### src/rtl/mem_arbiter_if.sv
// Requester-side bus of mem_arbiter: one request channel plus its response.
// master = load/store unit or DMA side, slave = arbiter side.
interface mem_arbiter_if;
  logic        req;
  logic        we;
  logic [1:0]  size;
  logic [31:0] addr;
  logic [31:0] wdata;
  logic        gnt;
  logic        rvalid;
  logic [31:0] rdata;
  logic        err;

  modport master (
    output req, we, size, addr, wdata,
    input  gnt, rvalid, rdata, err
  );

  modport slave (
    input  req, we, size, addr, wdata,
    output gnt, rvalid, rdata, err
  );
endinterface

### src/rtl/mem_arbiter.sv
// Two-requester arbiter and byte-lane access sequencer with a fixed
// grant -> command -> response pipeline. Define MEM_ARB_RR_EN for round-robin.
module mem_arbiter #(
  parameter int ADDR_WIDTH = 12
) (
  input  logic                clk,
  input  logic                rst_n,
  mem_arbiter_if.slave        m0,
  mem_arbiter_if.slave        m1,
  output logic [31:0]         mem_w_addr_o,
  output logic [31:0]         mem_w_data_o,
  output logic [3:0]          mem_w_en_o,
  output logic [31:0]         mem_r_addr_o,
  output logic                mem_r_en_o,
  input  logic [31:0]         mem_r_data_i
);

  logic gnt0;
  logic gnt1;

`ifdef MEM_ARB_RR_EN
  // rrPtr_q set means m1 wins the next conflict
  logic rrPtr_q;
  logic rrPtr_d;

  always_comb begin
    gnt0    = m0.req && (!m1.req || !rrPtr_q);
    gnt1    = m1.req && !gnt0;
    rrPtr_d = rrPtr_q;
    if (gnt0) begin
      rrPtr_d = 1'b1;
    end else if (gnt1) begin
      rrPtr_d = 1'b0;
    end
  end

  always_ff @(posedge clk or negedge rst_n) begin
    if (!rst_n) begin
      rrPtr_q <= 1'b0;
    end else begin
      rrPtr_q <= rrPtr_d;
    end
  end
`else
  always_comb begin
    gnt0 = m0.req;
    gnt1 = m1.req && !m0.req;
  end
`endif

  assign m0.gnt = gnt0;
  assign m1.gnt = gnt1;

  logic        anyGnt;
  logic        selWe;
  logic [1:0]  selSize;
  logic [31:0] selAddr;
  logic [31:0] selWdata;
  logic [1:0]  selOff;
  logic        selLegal;
  logic [3:0]  selLanes;
  logic [31:0] selLaneData;
  logic [ADDR_WIDTH-1:0] selWord;
  logic        unusedAddrBits;

  assign anyGnt   = gnt0 || gnt1;
  assign selWe    = gnt1 ? m1.we    : m0.we;
  assign selSize  = gnt1 ? m1.size  : m0.size;
  assign selAddr  = gnt1 ? m1.addr  : m0.addr;
  assign selWdata = gnt1 ? m1.wdata : m0.wdata;
  assign selOff   = selAddr[1:0];
  assign selWord  = selAddr[ADDR_WIDTH+1:2];
  assign unusedAddrBits = ^selAddr[31:ADDR_WIDTH+2];

  // Alignment check plus lane strobe / lane-replicated data for the granted access
  always_comb begin
    selLegal    = 1'b0;
    selLanes    = 4'b0000;
    selLaneData = selWdata;
    case (selSize)
      2'd0: begin
        selLegal    = 1'b1;
        selLanes    = 4'b0001 << selOff;
        selLaneData = {4{selWdata[7:0]}};
      end
      2'd1: begin
        selLegal    = (selOff[0] == 1'b0);
        selLanes    = 4'b0011 << selOff;
        selLaneData = {2{selWdata[15:0]}};
      end
      2'd2: begin
        selLegal    = (selOff == 2'b00);
        selLanes    = 4'b1111;
        selLaneData = selWdata;
      end
      default: begin
        selLegal    = 1'b0;
        selLanes    = 4'b0000;
        selLaneData = selWdata;
      end
    endcase
  end

  logic        s2Valid_q, s2Valid_d;
  logic        s2Owner_q, s2Owner_d;
  logic        s2We_q,    s2We_d;
  logic        s2Err_q,   s2Err_d;
  logic [1:0]  s2Size_q,  s2Size_d;
  logic [1:0]  s2Off_q,   s2Off_d;
  logic [31:0] memWAddr_q, memWAddr_d;
  logic [31:0] memWData_q, memWData_d;
  logic [3:0]  memWEn_q,   memWEn_d;
  logic [31:0] memRAddr_q, memRAddr_d;
  logic        memREn_q,   memREn_d;

  // Memory command fields are zero whenever the matching strobe is idle
  always_comb begin
    s2Valid_d  = anyGnt;
    s2Owner_d  = gnt1;
    s2We_d     = selWe;
    s2Err_d    = anyGnt && !selLegal;
    s2Size_d   = selSize;
    s2Off_d    = selOff;
    memWAddr_d = '0;
    memWData_d = '0;
    memWEn_d   = 4'b0000;
    memRAddr_d = '0;
    memREn_d   = 1'b0;
    if (anyGnt && selLegal) begin
      if (selWe) begin
        memWAddr_d = {{(32-ADDR_WIDTH){1'b0}}, selWord};
        memWData_d = selLaneData;
        memWEn_d   = selLanes;
      end else begin
        memRAddr_d = {{(32-ADDR_WIDTH){1'b0}}, selWord};
        memREn_d   = 1'b1;
      end
    end
  end

  logic        s3Valid_q;
  logic        s3Owner_q;
  logic        s3We_q;
  logic        s3Err_q;
  logic [1:0]  s3Size_q;
  logic [1:0]  s3Off_q;

  always_ff @(posedge clk or negedge rst_n) begin
    if (!rst_n) begin
      s2Valid_q  <= 1'b0;
      s2Owner_q  <= 1'b0;
      s2We_q     <= 1'b0;
      s2Err_q    <= 1'b0;
      s2Size_q   <= 2'd0;
      s2Off_q    <= 2'd0;
      memWAddr_q <= '0;
      memWData_q <= '0;
      memWEn_q   <= 4'b0000;
      memRAddr_q <= '0;
      memREn_q   <= 1'b0;
      s3Valid_q  <= 1'b0;
      s3Owner_q  <= 1'b0;
      s3We_q     <= 1'b0;
      s3Err_q    <= 1'b0;
      s3Size_q   <= 2'd0;
      s3Off_q    <= 2'd0;
    end else begin
      s2Valid_q  <= s2Valid_d;
      s2Owner_q  <= s2Owner_d;
      s2We_q     <= s2We_d;
      s2Err_q    <= s2Err_d;
      s2Size_q   <= s2Size_d;
      s2Off_q    <= s2Off_d;
      memWAddr_q <= memWAddr_d;
      memWData_q <= memWData_d;
      memWEn_q   <= memWEn_d;
      memRAddr_q <= memRAddr_d;
      memREn_q   <= memREn_d;
      s3Valid_q  <= s2Valid_q;
      s3Owner_q  <= s2Owner_q;
      s3We_q     <= s2We_q;
      s3Err_q    <= s2Err_q;
      s3Size_q   <= s2Size_q;
      s3Off_q    <= s2Off_q;
    end
  end

  assign mem_w_addr_o = memWAddr_q;
  assign mem_w_data_o = memWData_q;
  assign mem_w_en_o   = memWEn_q;
  assign mem_r_addr_o = memRAddr_q;
  assign mem_r_en_o   = memREn_q;

  // Memory read data arrives the cycle after the strobe, aligned with stage 3
  logic [31:0] rdShifted;
  logic [31:0] rdData;

  always_comb begin
    rdShifted = mem_r_data_i >> {s3Off_q, 3'b000};
    rdData    = '0;
    if (s3Valid_q && !s3We_q && !s3Err_q) begin
      case (s3Size_q)
        2'd0:    rdData = {24'd0, rdShifted[7:0]};
        2'd1:    rdData = {16'd0, rdShifted[15:0]};
        default: rdData = rdShifted;
      endcase
    end
  end

  assign m0.rvalid = s3Valid_q && !s3Owner_q;
  assign m0.err    = s3Valid_q && !s3Owner_q && s3Err_q;
  assign m0.rdata  = s3Owner_q ? 32'd0 : rdData;
  assign m1.rvalid = s3Valid_q && s3Owner_q;
  assign m1.err    = s3Valid_q && s3Owner_q && s3Err_q;
  assign m1.rdata  = s3Owner_q ? rdData : 32'd0;

endmodule

### src/flat_wrapper.sv
// flat-port wrapper written by rule: the top's interface ports become plain ports
module mem_arbiter_flat 
#(
  parameter int ADDR_WIDTH = 12
)
  (clk, rst_n, mem_w_addr_o, mem_w_data_o, mem_w_en_o, mem_r_addr_o, mem_r_en_o, mem_r_data_i, m0_req, m0_we, m0_size, m0_addr, m0_wdata, m0_gnt, m0_rvalid, m0_rdata, m0_err, m1_req, m1_we, m1_size, m1_addr, m1_wdata, m1_gnt, m1_rvalid, m1_rdata, m1_err);
  mem_arbiter_if m0_i ();
  mem_arbiter_if m1_i ();
  input  logic clk;
  input  logic rst_n;
  output logic [31:0] mem_w_addr_o;
  output logic [31:0] mem_w_data_o;
  output logic [3:0] mem_w_en_o;
  output logic [31:0] mem_r_addr_o;
  output logic mem_r_en_o;
  input  logic [31:0] mem_r_data_i;
  input wire logic [$bits(m0_i.req)-1:0] m0_req;
  input wire logic [$bits(m0_i.we)-1:0] m0_we;
  input wire logic [$bits(m0_i.size)-1:0] m0_size;
  input wire logic [$bits(m0_i.addr)-1:0] m0_addr;
  input wire logic [$bits(m0_i.wdata)-1:0] m0_wdata;
  output wire logic [$bits(m0_i.gnt)-1:0] m0_gnt;
  output wire logic [$bits(m0_i.rvalid)-1:0] m0_rvalid;
  output wire logic [$bits(m0_i.rdata)-1:0] m0_rdata;
  output wire logic [$bits(m0_i.err)-1:0] m0_err;
  input wire logic [$bits(m1_i.req)-1:0] m1_req;
  input wire logic [$bits(m1_i.we)-1:0] m1_we;
  input wire logic [$bits(m1_i.size)-1:0] m1_size;
  input wire logic [$bits(m1_i.addr)-1:0] m1_addr;
  input wire logic [$bits(m1_i.wdata)-1:0] m1_wdata;
  output wire logic [$bits(m1_i.gnt)-1:0] m1_gnt;
  output wire logic [$bits(m1_i.rvalid)-1:0] m1_rvalid;
  output wire logic [$bits(m1_i.rdata)-1:0] m1_rdata;
  output wire logic [$bits(m1_i.err)-1:0] m1_err;
  assign m0_i.req = m0_req;
  assign m0_i.we = m0_we;
  assign m0_i.size = m0_size;
  assign m0_i.addr = m0_addr;
  assign m0_i.wdata = m0_wdata;
  assign m0_gnt = m0_i.gnt;
  assign m0_rvalid = m0_i.rvalid;
  assign m0_rdata = m0_i.rdata;
  assign m0_err = m0_i.err;
  assign m1_i.req = m1_req;
  assign m1_i.we = m1_we;
  assign m1_i.size = m1_size;
  assign m1_i.addr = m1_addr;
  assign m1_i.wdata = m1_wdata;
  assign m1_gnt = m1_i.gnt;
  assign m1_rvalid = m1_i.rvalid;
  assign m1_rdata = m1_i.rdata;
  assign m1_err = m1_i.err;
  mem_arbiter #(.ADDR_WIDTH(ADDR_WIDTH)) u_core (.clk(clk), .rst_n(rst_n), .m0(m0_i), .m1(m1_i), .mem_w_addr_o(mem_w_addr_o), .mem_w_data_o(mem_w_data_o), .mem_w_en_o(mem_w_en_o), .mem_r_addr_o(mem_r_addr_o), .mem_r_en_o(mem_r_en_o), .mem_r_data_i(mem_r_data_i));
endmodule
### config.mk
export PLATFORM = ihp-sg13g2
export DESIGN_NAME = mem_arbiter_flat
export DESIGN_NICKNAME = d
export VERILOG_FILES = /design/src/rtl/mem_arbiter_if.sv /design/src/rtl/mem_arbiter.sv /design/src/flat_wrapper.sv
export SDC_FILE = /design/constraint.sdc
export NUM_CORES = 1
export LEC_CHECK = 0
export ABC_AREA = 0
export BUFFER_PORTS_ARGS = -buffer_cell sg13g2_buf_2
export CAP_MARGIN = 20
export CORE_ASPECT_RATIO = 1.5
export CORE_MARGIN = 20
export CORE_UTILIZATION = 40
export DETAILED_ROUTE_END_ITERATION = 8
export PLACE_DENSITY = 0.75
export SYNTH_ARGS = -nofsm -noshare
export SYNTH_HDL_FRONTEND = slang
export SYNTH_SLANG_ARGS = --single-unit
### constraint.sdc
create_clock -name clk -period 1.3 [get_ports clk]
set_clock_uncertainty 0.05 [all_clocks]
set_input_delay 0.13 -clock clk [delete_from_list [all_inputs] [get_ports clk]]
set_output_delay 0.13 -clock clk [all_outputs]
set_load 0.02 [all_outputs]
### Word-level counts from Yosys, hierarchy flattened

Cells that the tools add are included.

* register bits: 117
* output and inout bits: 171
* word-level logic and storage cells: 63

* eq/ne operators: 3
* multiplexer cells: 21
* shift operators: 3
* bitwise gates (word level): 1
* reductions and logical operators: 18

Operators by type and width (number)
* $mux W32: 8
* $pmux W32 S2: 2
* $shr A32 B5 Y32: 1
* $mux W12: 2
* $mux W14: 1
* $pmux W4 S3: 1
* $logic_and A1 B1 Y1: 9
* $mux W4: 2
* $logic_not A2 Y1: 3
* $logic_not A1 Y1: 5
* $eq A2 B1 Y1 const B: 2
* $shl A1 B2 Y4 const A: 1
* $shl A2 B2 Y4 const A: 1
* $mux W1: 3
* $pmux W1 S3: 1
* $eq A2 B2 Y1 const B: 1
* $mux W2: 1
* $logic_or A1 B1 Y1: 1
* $not A1 Y1: 1

### Logic depth before layout (Yosys ltp)

Gate-level depths: netlist of the first run.

* word-level depth: 7
* gate-level depth with buffers: 11
* gate-level depth less buffers: 7

### Least setup slack after synthesis of the first run

Ideal clock, no wire load.

* kind: input port to flip-flop
* start point: input port m0_req
* end point: register u_core.memWData_q[0], in the netlist u_core.mem_w_data_o[0]
* library setup time: 0.118 ns
* arrival: 1.134 ns
* path slack: -0.002 ns
* stages on the path: 11
* data required time: 1.132 ns
* path buffers: 5
* cell sequence: nand2b_2 buf_8 inv_8 mux2_2 buf_8 or3_2 nand4_1 buf_4 buf_16 buf_16 nor2b_2

* longest elaborated chain between the ends: 7
* elaborated cells between the ends (all ways): 17
* classes of those cells: eq/ne: 2; mux: 8; bitwise: 1; reduce/logical: 6

Ends and longest elaborated chain
* start, declared: line flat_wrapper.sv:17 `input wire logic [$bits(m0_i.req)-1:0] m0_req;`
* $logic_not A1 Y1: line mem_arbiter.sv:47 `gnt1 = m1.req && !m0.req;`
* $logic_and A1 B1 Y1: line mem_arbiter.sv:47
* $mux W2 or $mux W14 (tied branches): line mem_arbiter.sv:68, mem_arbiter.sv:69
* $eq A2 B2 Y1, or another cell as far along: line mem_arbiter.sv:80 `case (selSize)`
* $pmux W1 S3: line mem_arbiter.sv:80
* $logic_and A1 B1 Y1: line mem_arbiter.sv:129 `if (anyGnt && selLegal) begin`
* $mux W32 (*): line mem_arbiter.sv:129
* net u_core.memWData_d[0]: line mem_arbiter.sv:111 `logic [31:0] memWData_q, memWData_d;`
* end signal, assigned: line mem_arbiter.sv:175 `memWData_q <= memWData_d;`
* end, declared: line mem_arbiter.sv:111

Mark *: on every way through the listed nets, which the timed path passes. The rest lies on a longest branch.

### Worst setup path after layout of the first run

* start point: register u_core.s3Valid_q
* end point: output port m0_rdata[10]

* longest elaborated chain between the ends: 4

Ends and longest elaborated chain
* start, declared: line mem_arbiter.sv:141 `logic s3Valid_q;`
* start signal, assigned: line mem_arbiter.sv:179 `s3Valid_q <= s2Valid_q;`
* $logic_and A1 B1 Y1 (2 in series): line mem_arbiter.sv:201 `if (s3Valid_q && !s3We_q && !s3Err_q) begin`
* $mux W32: line mem_arbiter.sv:201
* $mux W32: line mem_arbiter.sv:212 `assign m0.rdata = s3Owner_q ? 32'd0 : rdData;`
* end, declared: line flat_wrapper.sv:24 `output wire logic [$bits(m0_i.rdata)-1:0] m0_rdata;`

Every way passes these cells.

==> qor.csv, run 1 <==
stage,metric,value,unit
outcome,status,finished with violations,
outcome,failed_checks,"fanout limit, setup timing",
worst_setup_path,r2r_slack,970,ps
worst_setup_path,reg2reg_from,u_core.s2Off_q[1]$_DFF_PN0_,
global_routing,overflow,0,
power_and_ir_drop,seqPwrFrac,47.0,%
layout,nets,989,
timing,fin_ws,-167.9,ps
placed_design,io_buffers,264,
synthesis,syn-instance-count,485,
timing,drv_fanout,1,
detailed_routing,wl_metal3,12570,um
power_and_ir_drop,powerDensity,573.6,mW/mm2
global_routing,grt_max_degree,17,
worst_setup_path,rr_endpoint,u_core.s3Off_q[1]$_DFF_PN0_,
detailed_routing,drt-initial-drc-count,248,
floorplanning,die_h,215.9,um
timing,drv_slew,0,
clock_network,cts_buffer_depth,2,
detailed_routing,ant_nets,0,
worst_setup_path,setup.worst_path.class,reg -> out,
clock_network,clk_pin_slew,30,ps
layout,drive_above_1_share,51.46,%
power_and_ir_drop,leakagePower,577.1,nW
timing,hold_viol,0,
floorplanning,core,0.01984,mm2
power_and_ir_drop,p_switching,0.001402,W
detailed_routing,drc_errors,0,
power_and_ir_drop,p_clk_share,35.7,%
clock_network,cts_root_buf,buf_8,
clock_network,cts_tree,done,
layout,diodes,0,
detailed_routing,finalWirelength,26010,um
hold_path,min_path_type,in -> reg,
worst_setup_path,critPathLaunchType,flop,
synthesis,avgSynthCellArea,17.01,um2
detailed_routing,via_count,4586,
placed_design,pre_cts_slack,-64.34,ps
job,maxCapViolCount,0,
clock_network,cts_buffers,17,
synthesis,ys_types,33,
worst_setup_path,cp_max_fo,8,
timing,setup_tns,-6478,ps
detailed_routing,wl_metal2,12560,um
floorplanning,num_io_pins,341,
synthesis,syn_area,0.008250,mm2
power_and_ir_drop,p_sw_share,19.47,%
synthesis,ys_seq_area_share,45.73,%
placed_design,dpl.hpwl,21620,um
power_and_ir_drop,power.total,0.007204,W
timing,fmax,681.2,MHz
timing,finalCriticalPeriod,1468,ps
floorplanning,nWellTaps,0,
global_routing,grt_pass1_vias,4552,
global_routing,grt_usage,9.849,%
timing,maxSlewHeadroom,85.02,%
placed_design,gp_congestion,0.6540,
layout,post-route-util,63.30,%
global_routing,antenna_found_initial,0,
clock_network,clock_latency,290,ps
floorplanning,die_w,157.3,um
worst_setup_path,reg2regPathDepth,0,
timing,rsz0062_at_grt,yes,
floorplanning,die-area,0.03395,mm2
power_and_ir_drop,power_frac_comb,17.3,%
detailed_routing,viasPerCell,5.593,
detailed_routing,routed.top_layer,Metal4,
clock_network,cts_sinks,77,
timing,tightest_slew,375.7,ps
detailed_routing,wl_metal4,878,um
worst_setup_path,cp.arrival,1290,ps
clock_network,htree_levels,4,
global_routing,grt_pass1_wl,35920,um
synthesis,yosys_warnings,1,
detailed_routing,wl_per_cell,31.72,um
hold_path,min_to,u_core.s2Off_q[0]$_DFF_PN0_,
floorplanning,rows,45,
timing,period_share,112.9,%
layout,nFillCells,961,
detailed_routing,firstDrtPassIters,4,
hold_path,holdPathStages,2,
timing,finalSetupViolCount,62,
worst_setup_path,cp-end-kind,output pin,
worst_setup_path,cp_data_required_time,1120,ps
synthesis,ys_seq_elements,77,
power_and_ir_drop,peakVddDrop,7.292,mV
hold_path,min_from,m0_addr[0],
layout,area_delta_synth_final,52.23,%
power_and_ir_drop,internal_power,0.005801,W
floorplanning,initial_core_util,41.58,%
power groups by stage:
stage	registers [W]	clock network [W]	logic (W)
floorplan	0.00346	0	0.000610
global placement	0.00340	0	0.00106
detailed placement	0.00341	0	0.00108
CTS	0.00339	0.00261	0.00116
global route	0.00339	0.00270	0.00132
finish	0.00338	0.00258	0.00124
worst max-delay path by stage:
stage,from,end,slack (ps),cells past startpoint
5_1_grt,u_core.s3Valid_q$_DFF_PN0_,m0_rdata[10],-230,7
3_5_place_dp,m0_req,u_core.mem_w_data_o[13]$_DFF_PN0_,-60,9
3_3_place_gp,m0_req,u_core.mem_w_data_o[28]$_DFF_PN0_,-50,9
4_1_cts,u_core.s3Valid_q$_DFF_PN0_,m0_rdata[30],-170,6
6_report,u_core.s3Valid_q$_DFF_PN0_,m0_rdata[10],-170,7
2_1_floorplan,m0_req,u_core.mem_w_data_o[0]$_DFF_PN0_,7,11
placed cells by master (no fill, tap or decap), types with 2 or more instances in the layout:
master	instances
nand2b_1	11
and2_1	18
mux2_1	63
and3_1	3
mux2_2	2
or2_1	4
nand2_1	29
or4_1	2
o21ai_1	4
buf_4	10
nor3_1	10
buf_1	42
nor3_2	39
buf_2	270
dfrbpq_1	76
buf_8	29
nor2_2	3
a22oi_1	16
a21oi_2	15
tielo	40
buf_16	19
nand3_1	2
nor2b_2	29
nor2b_1	21
a21oi_1	20
nor2_1	20
inv_1	12
area by class of cell:
cell class | count | area [um2] | area share (%)
clock buffer | 17 | 749.3 | 5.966
inverter | 11 | 74.39 | 0.5923
sequential | 77 | 3774 | 30.05
timing repair buffer | 354 | 3712 | 29.56
clock inverter | 3 | 16.33 | 0.1300
multi-input combinational | 318 | 3943 | 31.39
tie | 40 | 290.3 | 2.311
through the flow:
step	instances	instance area (um2)	hold WS, ps
after floorplan	524	8533	133.6
after global placement	786	10950	134.4
after detailed placement	787	10960	134.8
after CTS	816	12190	3.842
after global routing	820	12560	15.79
final	820	12560	19.64
routing by layer:
metal | track usage [%] | vias up
Metal3 | 16.23 | 160
Metal1 | - | 2287
Metal5 | 0 | -
Metal4 | 0.1895 | 0
Metal2 | 23.79 | 2139
worst max-delay path, stage by stage, from the launching register on:
cell	delay (ps)
dfrbpq_1	180
inv_2	30
or3_1	170
buf_1	90
or2_1	150
buf_8	110
nor3_1	120
buf_2	150
cells by family after synthesis:
| logic type | synth area share, % |
|---|---|
| other | 0.08798 |
| buffers and inverters | 10.62 |
| AO/OA/AOI/OAI | 6.723 |
| AND/OR/NAND/NOR | 22.52 |
| flip-flops | 45.73 |
| multiplexers | 14.32 |
synth_stat cells (all sizes together):
cell / count / area share (%)
nand2: 30 / 2.6
mux2: 65 / 14
nor3: 49 / 6.1
nor2b: 50 / 6.4
o21ai: 4 / 0.44
a21o: 1 / 0.15
and3: 3 / 0.46
dfrbpq: 77 / 46
inv: 11 / 0.88
a21oi: 35 / 3.8
a22oi: 16 / 2.1
or2: 4 / 0.44
or4: 2 / 0.35
and2: 18 / 2.0
tielo: 1 / 0.088
a221oi: 1 / 0.18
nand4: 1 / 0.13
nand3: 2 / 0.22
or3: 2 / 0.33
nor2: 23 / 2.1
buf: 78 / 9.7
nand2b: 12 / 1.4
state kept, by name, indices dropped and copies added, names as in the netlist:
signal and flops:
u_core.s2We_q 1, u_core.mem_w_en_o 4, u_core.s2Valid_q 1, u_core.s3Size_q 2, u_core.s3Owner_q 1, u_core.s3Valid_q 1
u_core.mem_r_en_o 1, u_core.s2Off_q 2, u_core.s2Err_q 1, u_core.s2Owner_q 1, u_core.s2Size_q 2, u_core.s3Off_q 2
u_core.mem_w_data_o 32, u_core.mem_w_addr_o 12, u_core.mem_r_addr_o 12, u_core.s3We_q 1, u_core.s3Err_q 1
what timing repair did:
item / 4_1_cts / 5_1_grt
gates resized for setup: 59 / 58
pin swaps: 27 / 22
cloned: 0 / 0
hold buffers: 1 / 0
endpoints found under the hold margin: 1 / 0
setup endpoints to repair: 64 / 86
setup buffers: 10 / 9
Power figures use the tool's default switching activity.
==> run 2: changes to the inputs <==
Settings changed: GPL_TIMING_DRIVEN set to 0.
==> run 2 against run 1 <==
Compared with the run above: the run still ends with fanout limit, setup timing unresolved; largest power group unchanged; worst hold slack gained 8.2 ps; critical path depth decreased by 1; sequential cell count is the same; non-clock buffer count rose by 60.
==> qor.csv, run 2 (synthesis gave the netlist of run 1 again) <==
stage,metric,value,unit,change
hold_path,holdPathStages,2,,unchanged
detailed_routing,viasPerCell,5.732,,was 5.593
clock_network,cts_buffers,17,,unchanged
hold_path,min_to,u_core.s2We_q$_DFF_PN0_,,was u_core.s2Off_q[0]$_DFF_PN0_
layout,diodes,0,,unchanged
floorplanning,die_w,157.3,um,unchanged
global_routing,grt_usage,11.20,%,was 9.849%
floorplanning,die_h,215.9,um,unchanged
worst_setup_path,reg2regPathDepth,0,,unchanged
timing,rsz0062_at_grt,yes,,unchanged
detailed_routing,wl_metal4,2324,um,was 878 um
worst_setup_path,rr_endpoint,u_core.s3Valid_q$_DFF_PN0_,,was u_core.s3Off_q[1]$_DFF_PN0_
worst_setup_path,critPathLaunchType,flop,,unchanged
floorplanning,nWellTaps,0,,unchanged
placed_design,place_area,0.01127,mm2,was 0.01096 mm2
clock_network,cts_tree,done,,unchanged
timing,finalCriticalPeriod,1655,ps,was 1468 ps
hold_path,min_from,m1_we,,was m0_addr[0]
timing,maxSlewHeadroom,85.25,%,was 85.02%
global_routing,grt_max_degree,17,,unchanged
floorplanning,initial_core_util,41.58,%,unchanged
detailed_routing,drt-initial-drc-count,369,,was 248
timing,fmax,604.2,MHz,was 681.2 MHz
clock_network,cts_buffer_depth,2,,unchanged
layout,nFillCells,903,,was 961
floorplanning,num_io_pins,341,,unchanged
placed_design,dpl.hpwl,23810,um,was 21620 um
global_routing,grt_pass1_wl,40170,um,was 35920 um
detailed_routing,firstDrtPassIters,4,,unchanged
power_and_ir_drop,powerDensity,550.3,mW/mm2,was 573.6 mW/mm2
placed_design,io_buffers,264,,unchanged
worst_setup_path,setup.worst_path.class,reg -> out,,unchanged
detailed_routing,via_count,5044,,was 4586
layout,area_delta_synth_final,63.05,%,was 52.23%
clock_network,clock_latency,290,ps,about the same
clock_network,clk_pin_slew,30,ps,about the same
detailed_routing,wl_metal2,14220,um,was 12560 um
detailed_routing,ant_nets,0,,unchanged
job,maxCapViolCount,0,,unchanged
timing,period_share,127.3,%,was 112.9%
timing,drv_fanout,1,,unchanged
timing,hold_viol,0,,unchanged
clock_network,cts_sinks,77,,unchanged
layout,layout_commonest_cell,buf_2,,unchanged
placed_design,gp_congestion,0.6429,,was 0.6540
worst_setup_path,reg2reg_from,u_core.s2Valid_q$_DFF_PN0_,,was u_core.s2Off_q[1]$_DFF_PN0_
timing,tightest_slew,369.8,ps,was 375.7 ps
timing,finalSetupViolCount,64,,was 62
detailed_routing,drc_errors,0,,unchanged
power_and_ir_drop,power.total,0.007403,W,was 0.007204 W
clock_network,htree_levels,4,,unchanged
global_routing,antenna_found_initial,0,,unchanged
worst_setup_path,cp_max_fo,8,,unchanged
power_and_ir_drop,peakVddDrop,5.443,mV,was 7.292 mV
floorplanning,rows,45,,unchanged
detailed_routing,finalWirelength,30160,um,was 26010 um
detailed_routing,wl_metal3,13590,um,was 12570 um
floorplanning,core,0.01984,mm2,unchanged
power_and_ir_drop,leakagePower,540.1,nW,was 577.1 nW
timing,setup_tns,-13150,ps,was -6478 ps
layout,drive_above_1_share,49.09,%,was 51.46%
detailed_routing,wl_per_cell,34.27,um,was 31.72 um
timing,drv_slew,0,,unchanged
layout,nets,1049,,was 989
hold_path,min_path_type,in -> reg,,unchanged
worst_setup_path,cp-end-kind,output pin,,unchanged
worst_setup_path,r2r_slack,970,ps,about the same
floorplanning,die-area,0.03395,mm2,unchanged
outcome,status,finished with violations,,unchanged
layout,post-route-util,67.80,%,was 63.30%
worst_setup_path,cp.arrival,1480,ps,was 1290 ps
layout,largest_register_ffs,32,,unchanged
clock_network,cts_root_buf,buf_8,,unchanged
timing,fin_ws,-355.0,ps,was -167.9 ps
layout,layout_common_cells,"buf_2 (268), buf_1 (87), dfrbpq_1 (76), mux2_1 (63), tielo (40)",,"was buf_2 (270), dfrbpq_1 (76), mux2_1 (63), buf_1 (42), tielo (40)"
layout,stdcell_area,0.01345,mm2,was 0.01256 mm2
worst_setup_path,cp_data_required_time,1120,ps,about the same
global_routing,grt_pass1_vias,4809,,was 4552
outcome,failed_checks,"fanout limit, setup timing",,unchanged
global_routing,overflow,0,,unchanged
[run 2: changes by cell type in the layout (fill, tap and decap cells not counted), sizes merged]
cell,delta
buf,+61
dlygate4sd3,-1
[run 2: final cells by class]
class                           count  area (um2)  share of cell area [%]
Timing Repair Buffer              345        3805                   28.28
Sequential cell                    77        3774                   28.05
Clock buffer                       17       749.3                   5.571
Clock inverter                      3       16.33                  0.1214
Multi-Input combinational cell    318        3897                   28.97
Tie cell                           40       290.3                   2.158
Buffer                             69       845.5                   6.285
Inverter                           11       74.39                  0.5530
[run 2: report_power, final]
part	internal, W	switching (W)	total, W
Combinational	0.000724	0.000720	0.00144
Sequential	0.00336	0.0000209	0.00338
Clock	0.00184	0.000737	0.00258
Total	0.00592	0.00148	0.00740
[run 2: timing repair]
action | in CTS | in global routing
pin swaps | 45 | 31
gates resized for setup | 134 | 56
setup endpoints to repair | 129 | 109
setup buffers | 26 | 14
hold buffers | 0 | 0
[run 2: through the flow]
step,setup slack [ps],hold slack (ps),instances
after floorplan,6.821,133.6,524
after global placement,-143.3,133.9,788
after detailed placement,-1143,134.2,835
after CTS,-347.2,9.518,874
after global routing,-378.5,10.48,880
final,-355.0,27.89,880
[run 2: worst max-delay path by stage]
stage | from | end | depth (start not counted)
floorplan | m0_req | u_core.mem_w_data_o[0]$_DFF_PN0_ | 11
global route | u_core.s3Valid_q$_DFF_PN0_ | m1_rdata[29] | 7
global placement | m0_req | u_core.mem_w_data_o[7]$_DFF_PN0_ | 12
finish | u_core.s3Err_q$_DFF_PN0_ | m1_rdata[27] | 6
detailed placement | m0_req | u_core.mem_w_addr_o[8]$_DFF_PN0_ | 16
CTS | u_core.s3Valid_q$_DFF_PN0_ | m0_rdata[24] | 8
[run 2: worst max-delay path, cell delays in order, from the launching register on]
cell and delay, ps:
dfrbpq_1 180, or3_1 200, or4_1 280, buf_8 100
nor2_2 160, and2_1 170, buf_8 90
[run 2: layer usage]
layer	track usage, %	vias to the layer above	share of wire, %
Metal3	17.49	276	45
Metal4	0.9203	8	7.7
Metal5	0	-	0.063
Metal2	27.60	2357	47
Metal1	-	2403	-
==> run 3: changes to the inputs <==
Settings changed: CORE_UTILIZATION 40 to 45, PLACE_DENSITY 0.75 to 0.8.
Clock period 1.3 ns to 2.1 ns, I/O delays scaled along.
==> run 3 against run 2 <==
Compared with the run above: the run ends with fanout limit unresolved; worst hold slack better by 72 ps; utilization down 0.31 points; critical endpoint is now m0_rdata[11]; non-clock buffer count down 25; clock power down 38%; first-iteration DRC count down 7.3%; critical path type unchanged; total power down 40%; final area down 10%; die area down 8.7%; sequential share of layout area up 3.2 points; worst setup slack better by 490 ps; critical path depth up 4.
==> qor.csv, run 3 (synthesis gave the netlist of run 1 again) <==
stage,metric,value,unit,change
outcome,status,finished with violations,,unchanged
outcome,failed_checks,fanout limit,,"was fanout limit, setup timing"
timing,rsz0062_at_grt,no,,was yes
power_and_ir_drop,leakagePower,463.5,nW,was 540.1 nW
layout,largest_register_ffs,32,,unchanged
detailed_routing,finalWirelength,27070,um,was 30160 um
worst_setup_path,crit_slowest_cell,dfrbpq_1,,was or4_1
timing,finalSetupViolCount,0,,was 64
clock_network,cts_buffers,17,,unchanged
clock_network,clk_pin_slew,30,ps,about the same
worst_setup_path,cp-end-kind,output pin,,unchanged
floorplanning,rows,43,,was 45
floorplanning,core,0.01787,mm2,was 0.01984 mm2
power_and_ir_drop,internal_power,0.003552,W,was 0.005925 W
clock_network,postCtsHoldBufs,0,,unchanged
global_routing,overflow,0,,unchanged
worst_setup_path,critPathLaunchType,flop,,unchanged
worst_setup_path,cp_max_fo,8,,unchanged
clock_network,htree_levels,4,,unchanged
layout,diodes,0,,unchanged
clock_network,clock_latency,290,ps,about the same
detailed_routing,via_count,4797,,was 5044
detailed_routing,drc_errors,0,,unchanged
clock_network,cts_buffer_depth,2,,unchanged
power_and_ir_drop,power_frac_comb,16.4,%,was 19.5%
detailed_routing,wl_metal3,12100,um,was 13590 um
worst_setup_path,cp.arrival,1710,ps,was 1480 ps
worst_setup_path,reg2regPathDepth,0,,unchanged
power_and_ir_drop,p_sw_share,19.43,%,was 19.96%
worst_setup_path,cp_data_required_time,1840,ps,was 1120 ps
floorplanning,die-area,0.03099,mm2,was 0.03395 mm2
worst_setup_path,setup.worst_path.class,reg -> out,,unchanged
placed_design,io_buffers,264,,unchanged
floorplanning,num_io_pins,341,,unchanged
layout,instances_no_fill,855,,was 880
hold_path,min_path_type,in -> reg,,unchanged
clock_network,cts_tree,done,,unchanged
floorplanning,initial_core_util,46.18,%,was 41.58%
layout,nets,1024,,was 1049
timing,finalCriticalPeriod,1966,ps,
detailed_routing,viasPerCell,5.611,,was 5.732
timing,drv_fanout,1,,unchanged
layout,drive_above_1_share,40.70,%,was 49.09%
power_and_ir_drop,powerDensity,365.7,mW/mm2,was 550.3 mW/mm2
power_and_ir_drop,peakVddDrop,5.093,mV,was 5.443 mV
layout,area_delta_synth_final,46.16,%,was 63.05%
placed_design,gp_congestion,0.6421,,was 0.6429
placed_design,place_area,0.01127,mm2,unchanged
floorplanning,die_w,150.6,um,was 157.3 um
worst_setup_path,crit_chain,inv_1 > or3_1 > buf_2 > buf_1 > or2_1 > buf_1 > buf_1 > buf_1 > nor3_1 > buf_2,,was or3_1 > or4_1 > buf_8 > nor2_2 > and2_1 > buf_8
job,maxCapViolCount,0,,unchanged
detailed_routing,firstDrtPassIters,4,,unchanged
floorplanning,nWellTaps,0,,unchanged
global_routing,grt_pass1_vias,4682,,was 4809
timing,tightest_slew,352.6,ps,was 369.8 ps
detailed_routing,wl_per_cell,31.66,um,was 34.27 um
detailed_routing,drt-initial-drc-count,342,,was 369
global_routing,grt_pass1_wl,37780,um,was 40170 um
placed_design,dp_cells,835,,unchanged
detailed_routing,wl_metal4,1405,um,was 2324 um
global_routing,grt_usage,11.41,%,was 11.20%
power_and_ir_drop,seqPwrFrac,47.4,%,was 45.6%
power_and_ir_drop,p_clk_share,36.2,%,was 34.9%
timing,drv_slew,0,,unchanged
clock_network,cts_root_buf,buf_8,,unchanged
global_routing,grt_max_degree,17,,unchanged
timing,whs,100.2,ps,was 27.89 ps
worst_setup_path,path_common_cell,buf_1,,was buf_8
global_routing,antenna_found_initial,0,,unchanged
layout,layout_common_cells,"buf_2 (283), buf_1 (93), dfrbpq_1 (77), mux2_1 (64), nor3_1 (41)",,"was buf_2 (268), buf_1 (87), dfrbpq_1 (76), mux2_1 (63), tielo (40)"
timing,fmax,508.6,MHz,
layout,stdcell_area,0.01206,mm2,was 0.01345 mm2
power_and_ir_drop,power.total,0.004409,W,was 0.007403 W
layout,layout_commonest_cell,buf_2,,unchanged
worst_setup_path,slowest_delay,170,ps,was 280 ps
floorplanning,die_h,205.8,um,was 215.9 um
detailed_routing,ant_nets,0,,unchanged
clock_network,cts_sinks,77,,unchanged
detailed_routing,wl_metal2,13560,um,was 14220 um
power_and_ir_drop,p_switching,0.0008567,W,was 0.001478 W
timing,hold_viol,0,,unchanged
hold_path,holdPathStages,2,,unchanged
layout,nFillCells,865,,was 903
placed_design,dpl.hpwl,23420,um,was 23810 um
timing,maxSlewHeadroom,85.94,%,was 85.25%
timing,period_share,93.63,%,
==> run 3: cell count changes in the layout (fill, tap and decap cells not counted), moves of 2 or more <==
cell | before | now
nor3_2 | 38 | 8
nor2b_1 | 18 | 30
a21oi_1 | 30 | 35
nand2_2 | 2 | 0
buf_1 | 87 | 93
nor2b_2 | 32 | 20
buf_2 | 268 | 283
a21oi_2 | 5 | 0
buf_16 | 30 | 19
buf_4 | 12 | 6
buf_8 | 34 | 5
nor3_1 | 11 | 41
nand2_1 | 28 | 30
==> run 3: routing by layer <==
layer	up-vias	global-route usage [%]	part of all wire, %
Metal1	2354	-	-
Metal5	-	0	0.018
Metal3	232	17.31	45
Metal4	2	0.5290	5.2
Metal2	2209	29.04	50
==> run 3: worst paths after layout <==
| path | startpoint | end | slack, ps |
|---|---|---|---|
| worst max-delay path | u_core.s3Valid_q$_DFF_PN0_ | m0_rdata[11] | 130 |
| worst min-delay path | m0_we | u_core.s2We_q$_DFF_PN0_ | 100 |
| worst max register to register | u_core.s2Owner_q$_DFF_PN0_ | u_core.s3Owner_q$_DFF_PN0_ | 1770 |
| worst min register to register | u_core.s2Off_q[0]$_DFF_PN0_ | u_core.s3Off_q[0]$_DFF_PN0_ | 140 |
| max in group asynchronous | rst_n | u_core.s2Off_q[0]$_DFF_PN0_ | 1270 |
| min in group asynchronous | rst_n | u_core.s2We_q$_DFF_PN0_ | 420 |
==> run 3: critical path, delay by kind of cell (launching register included) <==
kind / cells / cell delay [ps]
simple gates: 3 / 430
buf+inv: 7 / 830
flops: 1 / 170
==> run 3: cell type report <==
class                   instances  area, um2  area share [%]
flip-flops and latches         77       3772           31.28
tie cells                      40      290.3           2.407
clock buffers                  17      749.3           6.214
inverters                      11      72.58          0.6019
multi-input cells             318       3598           29.84
clock inverters                 3      16.33          0.1354
repair buffers                311       2756           22.86
plain buffers                  78      803.8           6.666
==> run 3: what timing repair did <==
| item | 4_1_cts | 5_1_grt |
|---|---|---|
| pin swaps | 0 | 2 |
| resized for setup | 6 | 4 |
| endpoints found under the setup margin | 9 | 18 |
| setup buffers | 0 | 0 |
==> run 3: power by group through the flow <==
stage	sequential, W	combinational (W)	clock, W
after floorplan	0.00214	0.000378	0
after global placement	0.00211	0.000652	0
after detailed placement	0.00211	0.000700	0
after CTS	0.00209	0.000705	0.00162
after global routing	0.00209	0.000766	0.00167
final	0.00209	0.000722	0.00160
==> run 3: metrics by stage <==
stage	TNS [ps]	util (%)	setup slack, ps
floorplan	0	-	718.2
global placement	0	61.17	563.2
detailed placement	-8130	63.08	-437.8
CTS	0	67.44	47.63
global route	0	67.49	11.12
finish	0	67.49	133.8
